--- src/rtl/mcycle_unit_pkg.sv ---
// rtl/mcycle_unit_pkg.sv - op codes, state codes and op decode helpers for mcycle_unit
package mcycle_unit_pkg;

  typedef enum logic [1:0] {
    MC_SMUL = 2'b00,
    MC_UMUL = 2'b01,
    MC_SDIV = 2'b10,
    MC_UDIV = 2'b11
  } mc_op_e;

  typedef enum logic {
    MC_IDLE    = 1'b0,
    MC_COMPUTE = 1'b1
  } mc_state_e;

  function automatic logic mc_is_div(input mc_op_e op);
    return (op == MC_SDIV) || (op == MC_UDIV);
  endfunction

  function automatic logic mc_is_signed(input mc_op_e op);
    return (op == MC_SMUL) || (op == MC_SDIV);
  endfunction

endpackage

--- src/rtl/mcycle_unit.sv ---
// rtl/mcycle_unit.sv - iterative shift-add multiply / restoring divide, one bit per clock
module mcycle_unit
  import mcycle_unit_pkg::*;
#(
  parameter int WIDTH = 32
) (
  input  logic             CLK,
  input  logic             Reset_n,
  input  logic             Start,
  input  logic [1:0]       MCycleOp,
  input  logic [WIDTH-1:0] Operand1,
  input  logic [WIDTH-1:0] Operand2,
  output logic [WIDTH-1:0] Result1,
  output logic [WIDTH-1:0] Result2,
  output logic             Busy
);

  localparam int CW = $clog2(WIDTH) + 1;

  function automatic logic [WIDTH-1:0] neg_w(input logic [WIDTH-1:0] v, input logic n);
    return n ? -v : v;
  endfunction

  function automatic logic [2*WIDTH-1:0] neg_2w(input logic [2*WIDTH-1:0] v, input logic n);
    return n ? -v : v;
  endfunction

  mc_state_e          state_q, state_d;
  logic [CW-1:0]      count_q, count_d;
  mc_op_e             op_q, op_d;
  logic               neg_res_q, neg_res_d;
  logic               neg_rem_q, neg_rem_d;
  logic               div0_q, div0_d;
  logic [WIDTH-1:0]   dividend_q, dividend_d;
  logic [2*WIDTH-1:0] acc_q, acc_d;
  logic [WIDTH-1:0]   sr_q, sr_d;
  logic [WIDTH-1:0]   result1_q, result1_d;
  logic [WIDTH-1:0]   result2_q, result2_d;

  mc_op_e             op_in;
  logic               signed_in;
  logic [WIDTH-1:0]   mag1, mag2;
  logic [WIDTH:0]     mul_sum;
  logic [2*WIDTH-1:0] acc_mul;
  logic [WIDTH:0]     div_diff;
  logic [2*WIDTH-1:0] acc_div;
  logic [2*WIDTH-1:0] prod;
  logic               last;
  logic               busy;

  always_comb begin
    state_d    = state_q;
    count_d    = count_q;
    op_d       = op_q;
    neg_res_d  = neg_res_q;
    neg_rem_d  = neg_rem_q;
    div0_d     = div0_q;
    dividend_d = dividend_q;
    acc_d      = acc_q;
    sr_d       = sr_q;
    result1_d  = result1_q;
    result2_d  = result2_q;
    busy       = 1'b0;

    op_in     = mc_op_e'(MCycleOp);
    signed_in = mc_is_signed(op_in);
    mag1      = neg_w(Operand1, signed_in & Operand1[WIDTH-1]);
    mag2      = neg_w(Operand2, signed_in & Operand2[WIDTH-1]);
    last      = (count_q == CW'(WIDTH - 1));

    // Multiply: acc = {partial product, remaining multiplier bits}, multiplicand in sr.
    mul_sum = {1'b0, acc_q[2*WIDTH-1:WIDTH]} + {1'b0, (acc_q[0] ? sr_q : '0)};
    acc_mul = {mul_sum, acc_q[WIDTH-1:1]};

    // Divide: acc = {remainder, dividend/quotient}, divisor in sr; quotient bits enter at the bottom.
    div_diff = acc_q[2*WIDTH-1:WIDTH-1] - {1'b0, sr_q};
    acc_div  = div_diff[WIDTH] ? {acc_q[2*WIDTH-2:0], 1'b0}
                               : {div_diff[WIDTH-1:0], acc_q[WIDTH-2:0], 1'b1};

    prod = neg_2w(acc_mul, neg_res_q);

    case (state_q)
      MC_IDLE: begin
        busy = Start;
        if (Start) begin
          op_d       = op_in;
          neg_res_d  = signed_in & (Operand1[WIDTH-1] ^ Operand2[WIDTH-1]);
          neg_rem_d  = signed_in & mc_is_div(op_in) & Operand1[WIDTH-1];
          div0_d     = (Operand2 == '0);
          dividend_d = Operand1;
          acc_d      = mc_is_div(op_in) ? {{WIDTH{1'b0}}, mag1} : {{WIDTH{1'b0}}, mag2};
          sr_d       = mc_is_div(op_in) ? mag2 : mag1;
          count_d    = '0;
          state_d    = MC_COMPUTE;
        end
      end
      MC_COMPUTE: begin
        busy    = 1'b1;
        acc_d   = mc_is_div(op_q) ? acc_div : acc_mul;
        count_d = count_q + 1'b1;
        if (last) begin
          state_d = MC_IDLE;
          if (!mc_is_div(op_q)) begin
            result1_d = prod[WIDTH-1:0];
            result2_d = prod[2*WIDTH-1:WIDTH];
          end else if (div0_q) begin
            result1_d = '1;
            result2_d = dividend_q;
          end else begin
            result1_d = neg_w(acc_div[WIDTH-1:0], neg_res_q);
            result2_d = neg_w(acc_div[2*WIDTH-1:WIDTH], neg_rem_q);
          end
        end
      end
      default: state_d = MC_IDLE;
    endcase
  end

  always_ff @(posedge CLK or negedge Reset_n) begin
    if (!Reset_n) begin
      state_q <= MC_IDLE;
      count_q <= '0;
    end else begin
      state_q <= state_d;
      count_q <= count_d;
    end
  end

  always_ff @(posedge CLK or negedge Reset_n) begin
    if (!Reset_n) begin
      op_q       <= MC_SMUL;
      neg_res_q  <= 1'b0;
      neg_rem_q  <= 1'b0;
      div0_q     <= 1'b0;
      dividend_q <= '0;
      acc_q      <= '0;
      sr_q       <= '0;
      result1_q  <= '0;
      result2_q  <= '0;
    end else begin
      op_q       <= op_d;
      neg_res_q  <= neg_res_d;
      neg_rem_q  <= neg_rem_d;
      div0_q     <= div0_d;
      dividend_q <= dividend_d;
      acc_q      <= acc_d;
      sr_q       <= sr_d;
      result1_q  <= result1_d;
      result2_q  <= result2_d;
    end
  end

  assign Result1 = result1_q;
  assign Result2 = result2_q;
  assign Busy    = busy;

endmodule

--- config.mk ---
export PLATFORM = asap7
export DESIGN_NAME = mcycle_unit
export DESIGN_NICKNAME = d
export VERILOG_FILES = /design/src/rtl/mcycle_unit_pkg.sv /design/src/rtl/mcycle_unit.sv
export SDC_FILE = /design/constraint.sdc
export NUM_CORES = 1
export LEC_CHECK = 0
export ABC_CLOCK_PERIOD_IN_PS = 810
export BUFFER_PORTS_ARGS = -buffer_cell BUFx3_ASAP7_75t_R
export CAP_MARGIN = 20
export CORE_ASPECT_RATIO = 1.4
export CORE_UTILIZATION = 63
export CORNER = TC
export CTS_CLUSTER_DIAMETER = 10
export DETAILED_ROUTE_END_ITERATION = 8
export PLACE_DENSITY = 0.84
export SYNTH_ARGS = -nofsm -noshare
export SYNTH_HDL_FRONTEND = slang
export SYNTH_SLANG_ARGS = --single-unit
export TNS_END_PERCENT = 10
--- constraint.sdc ---
# times in ps, capacitances in fF
create_clock -name CLK -period 810 [get_ports CLK]
set_input_delay 162 -clock CLK [delete_from_list [all_inputs] [get_ports CLK]]
set_output_delay 162 -clock CLK [all_outputs]
set_load 5 [all_outputs]
==> results.sh, run 1 <==
export IMPL_outcome="complete, but fails checks"
export IMPL_violations="max-slew violations"
export IMPL_hold_viol=0
export IMPL_cap_violations=0
export IMPL_cts_tree="done"
export IMPL_core_area_um2=522
export IMPL_clk_latency_ps=88
export IMPL_clk_path_buf_depth=3
export IMPL_hpwl_um=7510
export IMPL_crit_path_max_fanout=93
export IMPL_finalSetupTns_ps=0
export IMPL_regArea_um2=77.0
export IMPL_post_cts_setup_buffers=0
export IMPL_path_cells="BUFx6f -> NOR3x1 -> OR4x1 -> AO31x2 -> AOI211x1 -> OR3x1 -> XNOR2x2 -> OA21x2 -> AND5x1 -> AO21x1 -> OA211x2 -> OAI21x1 -> XNOR2x2 -> AOI21x1 -> AOI22x1"
export IMPL_synth_seq_cells=203
export IMPL_grt_max_degree=156
export IMPL_ys_warnings_count=1
export IMPL_ant_nets=0
export IMPL_synth_cell_types=47
export IMPL_globalRouteTotalUtil=0.176
export IMPL_dr_pass1_iters=4
export IMPL_cts_sinks=203
export IMPL_viasPerCell=8.94
export IMPL_path_delay_family="simple AND/OR/NAND/NOR gates"
export IMPL_syn_avg_cell_area_um2=0.125
export IMPL_vias=27200
export IMPL_finClkSkew_ps=9.43
export IMPL_die_x_um=21.4
export IMPL_start_util=0.636
export IMPL_placed_cells=3021
export IMPL_wl_per_cell_um=3.12
export IMPL_gp_congestion=0.669
export IMPL_drc=0
export IMPL_crit_buf_inv=1
export IMPL_drtIter0Drc=985
export IMPL_holdWs_ps=55.9
export IMPL_stdcell_count=3045
export IMPL_syn_area_um2=332
export IMPL_cts_root_buf="BUFx8"
export IMPL_post_route_period_util=0.945
export IMPL_cpMostUsedCell="XNOR2x2"
export IMPL_cp_required_ps=869
export IMPL_rsz0062_at_grt="false"
export IMPL_critPathArrivalTime_ps=825
export IMPL_wirelength_um=9510
export IMPL_slowest_delay_ps=73
export IMPL_first_global_vias=23800
export IMPL_layout_min_cycle_time_ps=765
export IMPL_ioPinCount=134
export IMPL_path_class="register to register"
export IMPL_postPlaceCellArea_um2=346
export IMPL_cts_buffers=14
export IMPL_htreeDepth=1
export IMPL_die_y_um=29.2
export IMPL_syn_to_final_growth_pct=6.02
export IMPL_worst_hold_path_type="register to register"
export IMPL_postCtsHoldBufs=0
export IMPL_synthCells=2661
export IMPL_numPortBuffers=133
export IMPL_worstSetupEndpointType="register"
export IMPL_setup_viol=0
export IMPL_async_flop_share=1.00
export IMPL_fmax_ghz=1.31
export IMPL_clkTransAtPathRegs_ps=17
export IMPL_slew_viol_final=39
export IMPL_grt_overflow=0
export IMPL_multi_input_area_um2=231
export IMPL_grt_first_pass_wirelength_um=13800
export IMPL_cts_resized=0
export IMPL_final_area_um2=352
export IMPL_cp_slowest_cell="DFFASRHQNx1"
export IMPL_cp_start_kind="register"
export IMPL_layout_nets=2908
export IMPL_row_count=100
export IMPL_drive_gt1_frac=0.372
export IMPL_fill_cells=2792
export IMPL_ys_seq_area_frac=0.232
export IMPL_tightest_slew_ps=363
export IMPL_dieArea_um2=624
export IMPL_synth_ff_type="DFFASRHQNx1"
export IMPL_antenna_cells=0
export IMPL_relSlewSlack=-0.134
per-layer routing:
metal  wire length, um  GRT usage  vias to the layer above
M1                   -          -                     9596
M2                2620      0.361                    14800
M4                1300     0.0359                      283
M6                   3          0                        6
M7                  13    0.00178                        -
M5                 625     0.0743                        8
M3                4950      0.386                     2556
cells in the mapped netlist (58+ instances only):
master         n  area [um^2]
OR2x2         83         7.26
DFFASRHQNx1  203         77.0
AND3x1       113         9.89
AND4x1        59         6.02
OAI21x1       73         8.51
XOR2x2        58         9.30
NAND2x1      155         13.6
BUFx2        205         14.9
OA21x2       135         13.8
AND2x2       138         12.1
NOR2x1       127         11.1
XNOR2x2      232         37.2
OA211x2      119         13.9
INVx1        182         7.96
OR3x1        102         8.92
AO21x1       272         23.8
state kept, by name, summed over array words and instances, names as in the netlist:
name	flops
acc_q	64
Result1	32
Result2	32
dividend_q	32
sr_q	32
count_q	6
div0_q	1
neg_rem_q	1
neg_res_q	1
op_q	1
state_q	1
through the flow:
step | utilization | worst slack (ps)
3_3_place_gp | 0.663 | 74.9
5_1_grt | 0.674 | 70.4
2_1_floorplan | - | 61.2
3_5_place_dp | 0.663 | 64.6
6_report | 0.674 | 44.6
4_1_cts | 0.674 | 94.9
kinds of logic after synthesis:
family	share of synthesized area
buffers and inverters	0.0723
AND/OR/NAND/NOR	0.246
AO/OA/AOI/OAI	0.294
adder cells (fa/ha/maj)	0.0151
XOR/XNOR	0.140
flip-flops	0.232
other	0.000132
final timing paths:
kind                              from     endpoint  slack, ps  cells past startpoint
setup / recovery              acc_q[0]  Result2[30]         45                     15
hold / removal             Result1[13]  Result1[13]         56                      1
setup reg to reg              acc_q[0]  Result2[30]         45                     15
hold reg to reg            Result1[13]  Result1[13]         56                      1
max in group asynchronous      Reset_n     sr_q[17]        565                      2
min in group asynchronous      Reset_n   count_q[1]         87                      1
cells in the final DEF (no fill, tap or decap), types with 83 or more instances in the layout:
cell type	n
OR3x1	102
BUFx3	169
OR2x2	83
NAND2x1	155
INVx1	181
NOR2x1	127
OA21x2	135
AND2x2	138
OA211x2	119
AO21x1	272
TIEHIx1	203
XNOR2x2	232
DFFASRHQNx1	203
AND3x1	113
cell type report:
cell class              count  area share
well taps                 200      0.0166
clock inverters             6     0.00302
flip-flops and latches    203       0.219
clock buffers              18      0.0133
inverters                 183      0.0228
multi-input cells        2058       0.656
repair buffers            174      0.0442
tie cells                 203      0.0252
Power of run 1 is left out: the tool's default activity adds up to more than one toggle a clock period on the data nets, which glitch-free logic cannot reach.
==> run 2: changes to the inputs <==
--- a/config.mk
+++ b/config.mk
@@ -6,8 +6,10 @@
 export NUM_CORES = 1
 export LEC_CHECK = 0
+export ABC_AREA = 1
 export ABC_CLOCK_PERIOD_IN_PS = 810
 export BUFFER_PORTS_ARGS = -buffer_cell BUFx3_ASAP7_75t_R
 export CAP_MARGIN = 20
 export CORE_ASPECT_RATIO = 1.4
+export CORE_MARGIN = 1.5
 export CORE_UTILIZATION = 63
 export CORNER = TC
==> constraint.sdc (replaced) <==
# times in ps, capacitances in fF
create_clock -name CLK -period 810 [get_ports CLK]
set_input_delay 40.5 -clock CLK [delete_from_list [all_inputs] [get_ports CLK]]
set_output_delay 40.5 -clock CLK [all_outputs]
set_load 5 [all_outputs]
==> results.sh, run 2 <==
export IMPL_dr_pass1_iters=5
export IMPL_clkTransAtPathRegs_ps=19
export IMPL_clk_path_buf_depth=3
export IMPL_synth_most_common_cell="INVx1"
export IMPL_yosys_area_top_type="DFFASRHQNx1"
export IMPL_grt_max_degree=112
export IMPL_synth_cell_types=46
export IMPL_use_m2=0.320
export IMPL_syn_area_um2=346
export IMPL_grt_first_pass_wirelength_um=14100
export IMPL_rsz0062_at_grt="false"
export IMPL_outcome="complete, but fails checks"
export IMPL_grt_busiest_layer="M3"
export IMPL_slew_viol_final=5
export IMPL_cts_sinks=203
export IMPL_post_route_period_util=0.911
export IMPL_syn_to_final_growth_pct=7.73
export IMPL_cts_resized=0
export IMPL_grt_overflow=0
export IMPL_yosysTopAreaCellShare=0.222
export IMPL_ioPinCount=134
export IMPL_synth_ff_type="DFFASRHQNx1"
export IMPL_hold_viol=0
export IMPL_cts_root_buf="BUFx8"
export IMPL_cts_tree="done"
export IMPL_antenna_cells=0
export IMPL_critPathArrivalTime_ps=800
export IMPL_post_cts_setup_buffers=0
export IMPL_wl_per_cell_um=2.73
export IMPL_relSlewSlack=-0.00504
export IMPL_path_class="register to register"
export IMPL_cp_start_kind="register"
export IMPL_mostFrequentLayoutCells="INVx1, NOR2x1, NAND2x1, AO21x1, OAI21x1"
export IMPL_synthCells=2972
export IMPL_wl_m4_um=1300
export IMPL_synth_seq_cells=203
export IMPL_drc=0
export IMPL_finalSetupTns_ps=0
export IMPL_gp_congestion=0.654
export IMPL_violations="max-slew violations"
export IMPL_reg2reg_depth=18
export IMPL_ant_nets=0
export IMPL_hpwl_um=7460
export IMPL_synth_common_cells="INVx1, NOR2x1, NAND2x1"
export IMPL_worstSetupEndpointType="register"
export IMPL_drtIter0Drc=686
export IMPL_layout_min_cycle_time_ps=738
export IMPL_start_util=0.636
export IMPL_layout_nets=3333
export IMPL_m3_usage=0.356
export IMPL_async_flop_share=1.00
export IMPL_finClkSkew_ps=8.66
export IMPL_viasPerCell=8.19
export IMPL_die_x_um=22.8
export IMPL_die_y_um=30.7
export IMPL_wl_m3_um=4990
export IMPL_wl_m2_um=2660
export IMPL_ys_seq_area_frac=0.222
export IMPL_cap_violations=0
export IMPL_synth_top_cells_by_area="DFFASRHQNx1, NOR2x1, NAND2x1"
export IMPL_largest_reg_flops=64
export IMPL_globalRouteTotalUtil=0.157
export IMPL_core_area_um2=544
export IMPL_tightest_slew_ps=322
export IMPL_fmax_ghz=1.36
export IMPL_wirelength_um=9480
export IMPL_largest_register="acc_q"
export IMPL_vias=28400
export IMPL_htreeDepth=1
export IMPL_row_count=102
export IMPL_layout_commonest_cell="INVx1"
export IMPL_clk_latency_ps=84
export IMPL_syn_avg_cell_area_um2=0.116
export IMPL_worst_hold_path_type="input pin to async pin"
export IMPL_setup_viol=0
export IMPL_m4_usage=0.0296
export IMPL_first_global_vias=25600
export IMPL_cp_required_ps=872
export IMPL_numPortBuffers=133
export IMPL_cts_buffers=13
export IMPL_drive_gt1_frac=0.236
export IMPL_crit_path_max_fanout=30
export IMPL_ys_warnings_count=1
export IMPL_dieArea_um2=701
==> run 2: kinds of logic (layout without fill, tap and decap cells) <==
| kind of cell | after synthesis | after routing | synth area share |
|---|---|---|---|
| flops | 203 | 203 | 0.222 |
| buf+inv | 557 | 651 | 0.0891 |
| other cells | 1 | 203 | 0.000126 |
| xor+xnor | 220 | 220 | 0.102 |
| fa+ha+maj | 2 | 2 | 0.00118 |
| compound gates | 961 | 961 | 0.307 |
| simple gates | 1028 | 1028 | 0.278 |
==> run 2: stage by stage <==
stage	setup slack, ps	area, um^2	utilization	hold WS, ps	cells
2_1_floorplan	206	355	-	19.3	3174
3_3_place_gp	105	362	0.666	57.4	3384
5_1_grt	52.9	373	0.685	0.216	3472
4_1_cts	87.8	372	0.684	0.157	3470
3_5_place_dp	95.2	362	0.666	57.4	3384
6_report	72.1	373	0.685	1.64	3472
==> run 2: final timing paths <==
kind	start	to	slack, ps
hold / removal	Reset_n	Result2[6]	2
setup / recovery	acc_q[31]	Result1[13]	72
hold reg to reg	Result1[23]	Result1[23]	57
max in group asynchronous	Reset_n	div0_q	590
setup reg to reg	acc_q[31]	Result1[13]	72
min in group CLK	Operand1[14]	dividend_q[14]	4
==> run 2: per-layer routing <==
| layer | up-vias | share of wire |
|---|---|---|
| M1 | 10100 | - |
| M2 | 15300 | 0.28 |
| M3 | 2679 | 0.53 |
| M4 | 322 | 0.14 |
| M5 | 0 | 0.056 |
| M6 | 0 | 0 |
| M7 | - | 0 |
==> run 2: cell type report <==
cell class / count / area, um^2
fill: 2772 / 171
timing repair buffer: 223 / 19.3
sequential: 203 / 77.0
inverter: 407 / 18.1
tap: 204 / 5.95
multi-input combinational: 2211 / 238
tie: 203 / 8.88
clock inverter: 7 / 1.46
clock buffer: 14 / 3.91
==> run 2: worst max-delay path: stages, from the launching register on <==
cell,delay (ps)
DFFASRHQNx1,77
INVx1,37
NOR2x1,27
FAx1,48
INVx1,36
NOR2x1,19
OAI21x1,12
OAI21x1,25
AOI21x1,27
OAI21x1,47
NAND2x2,46
NAND2x1,33
NAND2x1,22
AND2x2,65
INVx2,81
NAND2x1,21
XOR2x2,38
OA21x2,21
OA22x2,23
==> run 2: what timing repair did <==
| item | 4_1_cts | 5_1_grt |
|---|---|---|
| hold buffers | 65 | 1 |
| setup endpoints to repair | 0 | 0 |
| endpoints found under the hold margin | 108 | 3 |
Power of run 2 is left out for the same reason.
